$ cat src/rtl/sweep_controller.sv
// sweep_controller: drives a load/up/down counter through a Lo -> Hi -> Lo
// triangle for a programmable number of passes, checking every step the
// counter takes against an internally tracked expected value.
//
//  state  | meaning
//  -------+--------------------------------------------------------------
//  IDLE   | waiting for Start; rejects Start when Lo_Bound >= Hi_Bound
//  LOAD   | Load asserted with IN = Lo; counter holds Lo next cycle
//  UP     | counting up towards Hi; turns around at Hi with no dwell
//  DOWN   | counting down towards Lo; a pass completes on reaching Lo
module sweep_controller #(
    parameter int WIDTH = 5,
    parameter int CYC_W = 4
) (
    input  logic             CLK,
    input  logic             RST,
    input  logic             Start,
    input  logic [WIDTH-1:0] Lo_Bound,
    input  logic [WIDTH-1:0] Hi_Bound,
    input  logic [CYC_W-1:0] Cycles,
    input  logic             Abort,
    input  logic [WIDTH-1:0] Counter,
    input  logic             High,
    input  logic             Low,
    output logic [WIDTH-1:0] IN,
    output logic             Load,
    output logic             Up,
    output logic             Down,
    output logic             Busy,
    output logic             Done,
    output logic             Error
);

    typedef enum logic [1:0] {S_IDLE, S_LOAD, S_UP, S_DOWN} state_t;

    state_t           state;
    state_t           next_state;
    logic [WIDTH-1:0] lo_q;
    logic [WIDTH-1:0] hi_q;
    logic [WIDTH-1:0] expected;
    logic [CYC_W-1:0] cycles_q;
    logic [CYC_W-1:0] remaining;

    logic start_ok;
    logic sweeping;
    logic mismatch;
    logic at_hi;
    logic at_lo;
    logic last_pass;

    assign start_ok  = Start && (Lo_Bound < Hi_Bound);
    assign sweeping  = (state == S_UP) || (state == S_DOWN);
    assign mismatch  = sweeping && (Counter != expected);
    assign at_hi     = (Counter == hi_q);
    assign at_lo     = (Counter == lo_q);
    // Cycles == 0 means run until Abort, so it never has a last pass.
    assign last_pass = (cycles_q != '0) && (remaining == CYC_W'(1));

    // State register.
    always_ff @(posedge CLK or negedge RST) begin
        if (!RST) begin
            state <= S_IDLE;
        end else begin
            state <= next_state;
        end
    end

    // Next-state decode; Abort overrides completion and mismatch.
    always_comb begin
        next_state = state;
        case (state)
            S_IDLE: if (start_ok) next_state = S_LOAD;
            S_LOAD: next_state = S_UP;
            S_UP: begin
                if (mismatch)   next_state = S_IDLE;
                else if (at_hi) next_state = S_DOWN;
            end
            S_DOWN: begin
                if (mismatch)   next_state = S_IDLE;
                else if (at_lo) next_state = last_pass ? S_IDLE : S_UP;
            end
            default: next_state = S_IDLE;
        endcase
        if (Abort && (state != S_IDLE)) next_state = S_IDLE;
    end

    // Counter command decode; turnarounds happen in the same cycle as the compare.
    always_comb begin
        Load = 1'b0;
        Up   = 1'b0;
        Down = 1'b0;
        if (!Abort) begin
            case (state)
                S_LOAD: Load = 1'b1;
                S_UP: begin
                    if (!mismatch) begin
                        if (at_hi) Down = !Low;
                        else       Up   = !High;
                    end
                end
                S_DOWN: begin
                    if (!mismatch) begin
                        if (!at_lo)          Down = !Low;
                        else if (!last_pass) Up   = !High;
                    end
                end
                default: ;
            endcase
        end
    end

    // Datapath: bounds capture, expected-value tracking, pass count and status pulses.
    always_ff @(posedge CLK or negedge RST) begin
        if (!RST) begin
            lo_q      <= '0;
            hi_q      <= '0;
            cycles_q  <= '0;
            remaining <= '0;
            expected  <= '0;
            IN        <= '0;
            Busy      <= 1'b0;
            Done      <= 1'b0;
            Error     <= 1'b0;
        end else begin
            Busy  <= (next_state != S_IDLE);
            Done  <= 1'b0;
            Error <= 1'b0;
            case (state)
                S_IDLE: begin
                    if (start_ok) begin
                        lo_q      <= Lo_Bound;
                        hi_q      <= Hi_Bound;
                        cycles_q  <= Cycles;
                        remaining <= Cycles;
                        IN        <= Lo_Bound;
                    end else if (Start) begin
                        Error <= 1'b1;
                    end
                end
                S_LOAD: expected <= lo_q;
                S_UP: begin
                    if (!Abort) begin
                        if (mismatch)   Error    <= 1'b1;
                        else if (at_hi) expected <= expected - WIDTH'(1);
                        else            expected <= expected + WIDTH'(1);
                    end
                end
                S_DOWN: begin
                    if (!Abort) begin
                        if (mismatch) begin
                            Error <= 1'b1;
                        end else if (!at_lo) begin
                            expected <= expected - WIDTH'(1);
                        end else begin
                            if (cycles_q != '0) remaining <= remaining - CYC_W'(1);
                            if (last_pass) Done     <= 1'b1;
                            else           expected <= expected + WIDTH'(1);
                        end
                    end
                end
                default: ;
            endcase
        end
    end

endmodule

$ cat config.mk
export PLATFORM = ihp-sg13g2
export DESIGN_NAME = sweep_controller
export DESIGN_NICKNAME = d
export VERILOG_FILES = /design/src/rtl/sweep_controller.sv
export SDC_FILE = /design/constraint.sdc
export NUM_CORES = 1
export LEC_CHECK = 0
export BUFFER_PORTS_ARGS = -buffer_cell sg13g2_buf_2
export CORE_AREA = 18 18 98 101
export DETAILED_ROUTE_END_ITERATION = 8
export DIE_AREA = 0 0 116 119
export PLACE_DENSITY = 0.78
export REMOVE_ABC_BUFFERS = 1
export SKIP_CTS_REPAIR_TIMING = 1
export SYNTH_ARGS = -nofsm -noshare
export SYNTH_HDL_FRONTEND = slang
export SYNTH_SLANG_ARGS = --single-unit
$ cat constraint.sdc
create_clock -name CLK -period 1.8 [get_ports CLK]
set_input_delay 0 -clock CLK [delete_from_list [all_inputs] [get_ports CLK]]
set_output_delay 0 -clock CLK [all_outputs]
set_load 0.02 [all_outputs]
# Word-level counts from Yosys, hierarchy flattened
# Cells that the tools add are included.
# W data, S select, Z words.
[totals]
reg_bits = 28
input_bits = 25
out_inout_bits = 11
wordCells = 92
[op_classes]
add_sub_neg = 3
magnitude_cmp = 1
n_eq_ne = 15
mux = 47
reduce_logical = 17
[ops]
columns = ["operator", "count"]
rows = [
  ["$mux W5", 7],
  ["$mux W1", 22],
  ["$mux W4", 5],
  ["$pmux W5 S3", 1],
  ["$mux W2", 7],
  ["$ne A2 B2 Y1 const B", 6],
  ["$reduce_and A6 Y1", 2],
  ["$eq A5 B5 Y1", 2],
  ["$pmux W2 S4", 1],
  ["$pmux W4 S2", 1],
  ["$pmux W1 S2", 3],
  ["$reduce_bool A2 Y1", 3],
  ["$add A5 B1 Y5 const B", 1],
  ["$lt A5 B5 Y1", 1],
  ["$ne A5 B5 Y1", 1],
  ["$sub A5 B1 Y5 const B", 1],
  ["$eq A2 B2 Y1 const B", 2],
  ["$eq A4 B1 Y1 const B", 1],
  ["$logic_and A1 B1 Y1", 4],
  ["$reduce_bool A4 Y1", 1],
  ["$sub A4 B1 Y4 const B", 1],
  ["$ne A3 B3 Y1 const B", 1],
  ["$reduce_bool A3 Y1", 1],
  ["$eq A2 B1 Y1 const B", 1],
  ["other kinds (6)", 7],
]

# Logic depth before layout (Yosys ltp)
# Gate-level depths: netlist of the first run.
[depth]
depth_word = 8
mapped_depth = 8
ltp_nobuf = 6

# Worst setup path before layout of the first run
# No wires, ideal clock.
[synth_path]
path_kind = "register -> register"
from = "reg lo_q[0]"
to = "reg expected[2]"
setup_time_ns = 0.127
arrival_ns = 1.211
required_ns = 1.673
setup_slack_ns = 0.462
stages_incl_launch_ff = 7
n_path_buf = 0
period_less_slack_ns = 1.338
path_cell_list = "dfrbpq_1 xnor2_1 nand4_1 nor4_2 o21ai_1 and3_1 a22oi_1"
[synth_between]
elab_chain_len = 5
word_cells_on_any_way = 7
classes_between = "eq/ne (2); mux (4); reduce/logical (1)"
[synth_lines]
columns = ["element", "line", "source"]
rows = [
  ["start: declaration", "38", "logic [WIDTH-1:0] lo_q;"],
  ["start signal: assignment", "131", "lo_q <= Lo_Bound;"],
  ["$eq A5 B5 Y1 (*)", "55", "assign at_lo = (Counter == lo_q);"],
  ["$mux W5", "152", "end else if (!at_lo) begin"],
  ["$mux W5", "150", "if (mismatch) begin"],
  ["$mux W5", "149", "if (!Abort) begin"],
  ["$pmux W5 S3", "128", "case (state)"],
  ["end signal: assignment", "140", "S_LOAD: expected <= lo_q;"],
  ["end signal: assignment", "153", "expected <= expected - WIDTH'(1);"],
  ["end signal: assignment", "157", "else expected <= expected + WIDTH'(1);"],
  ["end: declaration", "40", "logic [WIDTH-1:0] expected;"],
]
# Every way passes the cells marked *; elsewhere a longest branch is shown, timed or not. The select of a mux whose other input is x is not followed.
# A chain may end at the register's enable or synchronous reset.

# Final worst setup path of the first run
[layout_path]
from = "in Lo_Bound[0]"
to = "reg hi_q[1]"
[layout_between]
elab_chain_len = 3
[layout_lines]
columns = ["element", "line", "source"]
rows = [
  ["start: declaration", "18", "input logic [WIDTH-1:0] Lo_Bound,"],
  ["$lt A5 B5 Y1", "51", "assign start_ok = Start && (Lo_Bound < Hi_Bound);"],
  ["$logic_and A1 B1 Y1", "51", ""],
  ["$reduce_and A2 Y1 (no source line)", "n/a", ""],
  ["end signal: assignment", "132", "hi_q <= Hi_Bound;"],
  ["end: declaration", "39", "logic [WIDTH-1:0] hi_q;"],
]
# Every way passes these cells.

==> results.sh, run 1 <==
export IMPL_postRouteAntennaNets=0
export IMPL_die_w_um=116
export IMPL_io_buffer_count=35
export IMPL_post_route_period_util=0.8880
export IMPL_wl_um=6959
export IMPL_grt_pass1_wl_um=10760
export IMPL_rrSetupSlack_ns=0.23
export IMPL_required_ns=1.88
export IMPL_first_global_vias=1695
export IMPL_power_density_mw_per_mm2=490.9
export IMPL_area_growth_syn_to_layout_pct=18.06
export IMPL_clock_latency_ns=0.20
export IMPL_die_area_sq_mm=0.01380
export IMPL_diodes=0
export IMPL_vias_per_cell=6.577
export IMPL_slew_violations=0
export IMPL_start_util=0.5402
export IMPL_yosysWarnings=1
export IMPL_track_usage=0.06908
export IMPL_drt_iter0_drc=166
export IMPL_dp_cells=262
export IMPL_cts_tree="done"
export IMPL_antenna_found_initial=0
export IMPL_nets=306
export IMPL_critPathKind="primary input to flop"
export IMPL_slew_headroom=0.8504
export IMPL_avgSynthCellArea_sq_um=15.32
export IMPL_row_count=21
export IMPL_critPathArrivalTime_ns=1.68
export IMPL_drv_fanout=0
export IMPL_hold_viol=0
export IMPL_max_freq_ghz=0.6256
export IMPL_routabilityCongestion=0.5302
export IMPL_leakagePower_uw=0.1666
export IMPL_rsz0062_at_grt="no"
export IMPL_min_period_ns=1.598
export IMPL_worst_path_max_fanout=8
export IMPL_dpl_hpwl_um=5533
export IMPL_clock_path_buffers=2
export IMPL_die_height_um=119
export IMPL_yosysSeqAreaShare=0.4015
export IMPL_grt_max_degree=9
export IMPL_cts_buffers=5
export IMPL_synth_distinct_cells=30
export IMPL_root_buffer="buf_4"
export IMPL_cts_sinks=28
export IMPL_most_common_layout_cells="38 x buf_2, 28 x dfrbpq_1, 16 x inv_1"
export IMPL_io_pins=36
export IMPL_synth_area_sq_mm=0.003417
export IMPL_timing_critical_path_to_type="flop"
export IMPL_startpoint_type="primary input"
export IMPL_ys_seq_elements=28
export IMPL_clk_pin_slew_worst_paths_ns=0.05
export IMPL_setup_viol=0
export IMPL_vias=1835
export IMPL_worstMarginPinSlew_ns=0.3751
export IMPL_hold_path_class="primary input to flop"
export IMPL_drv_cap=0
export IMPL_skew_ns=0.006840
export IMPL_vdd_drop_max_uv=3670
export IMPL_status="finished clean"
export IMPL_wl_per_cell_um=24.94
export IMPL_fin_cells=279
export IMPL_netlist_instances=223
export IMPL_htree_levels=2
export IMPL_coreArea_sq_mm=0.006325
export IMPL_drc=0
export IMPL_synthFlopType="dfrbpq_1"
export IMPL_first_pass_iters=6
export IMPL_grt_overflow_total=0
export IMPL_final_common_cell="buf_2"
export IMPL_n_tap_cell=0
export IMPL_p_total_uw=1980
export IMPL_drive_gt1_frac=0.1685
[cell usage after synthesis, types with 5 or more instances]
| library cell | number | share of area |
|---|---|---|
| nor3_1 | 10 | 0.027 |
| buf_1 | 5 | 0.011 |
| nor2b_1 | 5 | 0.013 |
| nand4_1 | 5 | 0.016 |
| nand3_1 | 12 | 0.032 |
| mux2_1 | 15 | 0.080 |
| o21ai_1 | 15 | 0.040 |
| inv_1 | 16 | 0.025 |
| a21oi_1 | 13 | 0.035 |
| dfrbpq_1 | 28 | 0.40 |
| nor4_1 | 11 | 0.035 |
| or3_1 | 5 | 0.019 |
| nor2_1 | 11 | 0.023 |
| xor2_1 | 9 | 0.038 |
| nand2_1 | 14 | 0.030 |
| xnor2_1 | 8 | 0.034 |
| or2_1 | 6 | 0.016 |
| nand2b_1 | 6 | 0.016 |
[worst max-delay path, stage by stage]
cell and delay (ns):
dlygate4sd3_1 0.36, buf_2 0.08, nand2b_1 0.10, a221oi_1 0.17, a221oi_1 0.17, nor4_1 0.20
buf_1 0.21, buf_2 0.19, mux2_1 0.18
[where the power goes]
| part | internal, uW | total (uW) | switching [uW] |
|---|---|---|---|
| Clock | 103 | 224 | 122 |
| Sequential | 1070 | 1180 | 117 |
| Combinational | 268 | 573 | 305 |
| Total | 1440 | 1980 | 544 |
[routing by layer]
metal	vias up	wire length [um]	global-route usage
Metal3	64	3117	0.1128
Metal1	934	-	-
Metal4	0	299	0.0003512
Metal5	-	0	0
Metal2	837	3543	0.1714
[stage by stage]
step | area (sq um) | util | setup WS (ns) | hold slack (ns) | setup TNS, ns
after floorplan | 3348 | - | -0.2148 | 0.05847 | -3.624
after global routing | 4033 | 0.6377 | 0.05903 | 0.01111 | 0
after detailed placement | 3758 | 0.5941 | 0.2953 | 0.1837 | 0
final | 4033 | 0.6377 | 0.2015 | 0.01532 | 0
after global placement | 3758 | 0.5941 | 0.3353 | 0.1869 | 0
after CTS | 3830 | 0.6056 | 0.1169 | -0.02817 | 0
[kinds of logic after synthesis]
family,share of synthesized area
xor+xnor,0.07223
compound gates,0.1189
mux,0.07966
buf+inv,0.04567
flops,0.4015
simple gates,0.2820
[cell type report]
| type | instances | area (sq um) |
|---|---|---|
| Fill cell | 325 | 2292 |
| Multi-Input combinational cell | 171 | 1896 |
| Sequential cell | 28 | 1372 |
| Timing Repair Buffer | 59 | 606.0 |
| Inverter | 16 | 87.09 |
| Clock buffer | 5 | 72.58 |
[flip-flops by register name (all words and copies together) (netlist names), 2 cells and up]
| signal | count |
|---|---|
| cycles_q | 4 |
| expected | 5 |
| remaining | 4 |
| hi_q | 5 |
| lo_q | 5 |
| state | 2 |
[worst paths after layout]
path	start	endpoint	depth (start not counted)
max in group asynchronous	RST	hi_q[4]	3
setup / recovery	Lo_Bound[0]	hi_q[1]	9
hold / removal	Start	Error	3
hold reg to reg	cycles_q[0]	cycles_q[0]	2
min in group asynchronous	RST	remaining[2]	1
setup reg to reg	lo_q[0]	expected[2]	6
No activity file was read; power rests on OpenSTA's default activity.
==> run 2, diff against run 1 <==
--- a/config.mk
+++ b/config.mk
@@ -6,10 +6,11 @@
 export NUM_CORES = 1
 export LEC_CHECK = 0
 export BUFFER_PORTS_ARGS = -buffer_cell sg13g2_buf_2
-export CORE_AREA = 18 18 98 101
+export CORE_AREA = 18 18 111 91
+export CTS_CLUSTER_SIZE = 7
 export DETAILED_ROUTE_END_ITERATION = 8
-export DIE_AREA = 0 0 116 119
-export PLACE_DENSITY = 0.78
+export DIE_AREA = 0 0 129 109
+export PLACE_DENSITY = 0.77
 export REMOVE_ABC_BUFFERS = 1
 export SKIP_CTS_REPAIR_TIMING = 1
 export SYNTH_ARGS = -nofsm -noshare
==> run 2 against run 1 <==
The run now ends with hold timing unresolved. Count of clock-buffer cells in the layout unchanged. Flip-flop and latch count unchanged. Sequential share of layout area up 0.62 points. Critical path type is now flop to flop. Highest routed layer unchanged.
==> results.sh, run 2 (synthesis gave the netlist of run 1 again) <==
export IMPL_status="complete, but fails checks"
export IMPL_violations="hold timing"
export IMPL_die_area_sq_mm=0.01406
export IMPL_cts_tree="done"
export IMPL_fin_hold_ws_ns=-0.007351
export IMPL_metal3_usage=0.1232
export IMPL_skew_ns=0.006041
export IMPL_first_global_vias=1856
export IMPL_vias=1776
export IMPL_die_w_um=129
export IMPL_power_density_mw_per_mm2=502.0
export IMPL_start_util=0.5135
export IMPL_clk_pin_slew_worst_paths_ns=0.05
export IMPL_hold_viol=1
export IMPL_grt_overflow_total=0
export IMPL_io_buffer_count=35
export IMPL_fin_util=0.5953
export IMPL_track_usage=0.06862
export IMPL_crit_path_max_incr_delay_ns=0.32
export IMPL_leakagePower_uw=0.1855
export IMPL_required_ns=1.87
export IMPL_worstMarginPinSlew_ns=0.3604
export IMPL_use_metal4=0
export IMPL_diodes=0
export IMPL_fin_ws_ns=0.2788
export IMPL_critPathArrivalTime_ns=1.59
export IMPL_dp_cells=263
export IMPL_first_pass_iters=4
export IMPL_n_tap_cell=0
export IMPL_root_buffer="buf_4"
export IMPL_critPathKind="flop to flop"
export IMPL_wl_um=6849
export IMPL_vias_per_cell=6.412
export IMPL_area_growth_syn_to_layout_pct=15.93
export IMPL_slew_violations=0
export IMPL_rrSetupSlack_ns=0.28
export IMPL_most_common_layout_cells="35 x buf_2, 28 x dfrbpq_1, 16 x inv_1"
export IMPL_drv_cap=0
export IMPL_cts_sinks=28
export IMPL_worst_path_max_delay_cell="nor4_1"
export IMPL_rsz0062_at_grt="no"
export IMPL_grt_pass1_wl_um=11220
export IMPL_wl_per_cell_um=24.73
export IMPL_row_count=19
export IMPL_drt_iter0_drc=141
export IMPL_antenna_found_initial=0
export IMPL_vdd_drop_max_uv=3519
export IMPL_coreArea_sq_mm=0.006653
export IMPL_clock_path_buffers=2
export IMPL_nets=304
export IMPL_hold_path_class="primary input to flop"
export IMPL_final_common_cell="buf_2"
export IMPL_reg_largest_list="expected (5), hi_q (5), lo_q (5)"
export IMPL_max_freq_ghz=0.6574
export IMPL_dpl_hpwl_um=5485
export IMPL_slew_headroom=0.8562
export IMPL_htree_levels=2
export IMPL_clock_latency_ns=0.20
export IMPL_postRouteAntennaNets=0
export IMPL_place_ws_ns=0.3113
export IMPL_post_route_period_util=0.8451
export IMPL_cts_buffers=5
export IMPL_routabilityCongestion=0.5510
export IMPL_drc=0
export IMPL_drive_gt1_frac=0.1552
export IMPL_drv_fanout=0
export IMPL_min_period_ns=1.521
export IMPL_die_height_um=109
export IMPL_timing_critical_path_to_type="flop"
export IMPL_fin_cells=277
export IMPL_grt_busiest_layer="Metal2"
export IMPL_worst_path_max_fanout=8
export IMPL_setup_viol=0
export IMPL_grt_max_degree=9
export IMPL_crit_chain="xnor2_1 -> and3_1 -> nand2_1 -> nor4_1 -> mux2_1 -> o21ai_1"
export IMPL_startpoint_type="flop"
export IMPL_setup_tns_ns=0
export IMPL_metal2_usage=0.1536
export IMPL_io_pins=36
## run 2: worst max-delay path, delay by kind of cell, from the launching register on
| family | cells | cell delay, ns |
|---|---|---|
| AND/OR/NAND/NOR | 3 | 0.64 |
| flip-flops | 1 | 0.27 |
| multiplexers | 1 | 0.23 |
| XOR/XNOR | 1 | 0.18 |
| AO/OA/AOI/OAI | 1 | 0.07 |
## run 2: final timing paths
kind                              from  depth (start not counted)           end
hold / removal               Cycles[0]                          3   cycles_q[0]
hold reg to reg            cycles_q[0]                          2   cycles_q[0]
max in group asynchronous          RST                          4       lo_q[0]
min in group asynchronous          RST                          2   cycles_q[1]
setup / recovery           expected[0]                          6  remaining[3]
setup reg to reg           expected[0]                          6  remaining[3]
## run 2: area by class of cell
cell class / count / area [sq um]
fillers: 372 / 2693
multi-input cells: 171 / 1889
flip-flops and latches: 28 / 1372
repair buffers: 57 / 540.7
inverters: 16 / 87.09
clock buffers: 5 / 72.58
## run 2: through the flow
step           area (sq um)  total power [uW]
6_report               3961              1988
5_1_grt                3961              2099
4_1_cts                3832              1973
3_5_place_dp           3759              1745
3_3_place_gp           3759              1743
2_1_floorplan          3348              1562
## run 2: power by group
| group | internal [uW] | switching, uW | total, uW |
|---|---|---|---|
| logic | 264 | 311 | 575 |
| registers | 1070 | 116 | 1180 |
| clock network | 103 | 129 | 232 |
## run 2: per-layer routing
metal,vias up,part of all wire,wire length (um)
Metal1,929,-,-
Metal2,800,0.48,3263
Metal3,47,0.48,3320
Metal4,0,0.039,265
Metal5,-,0,0
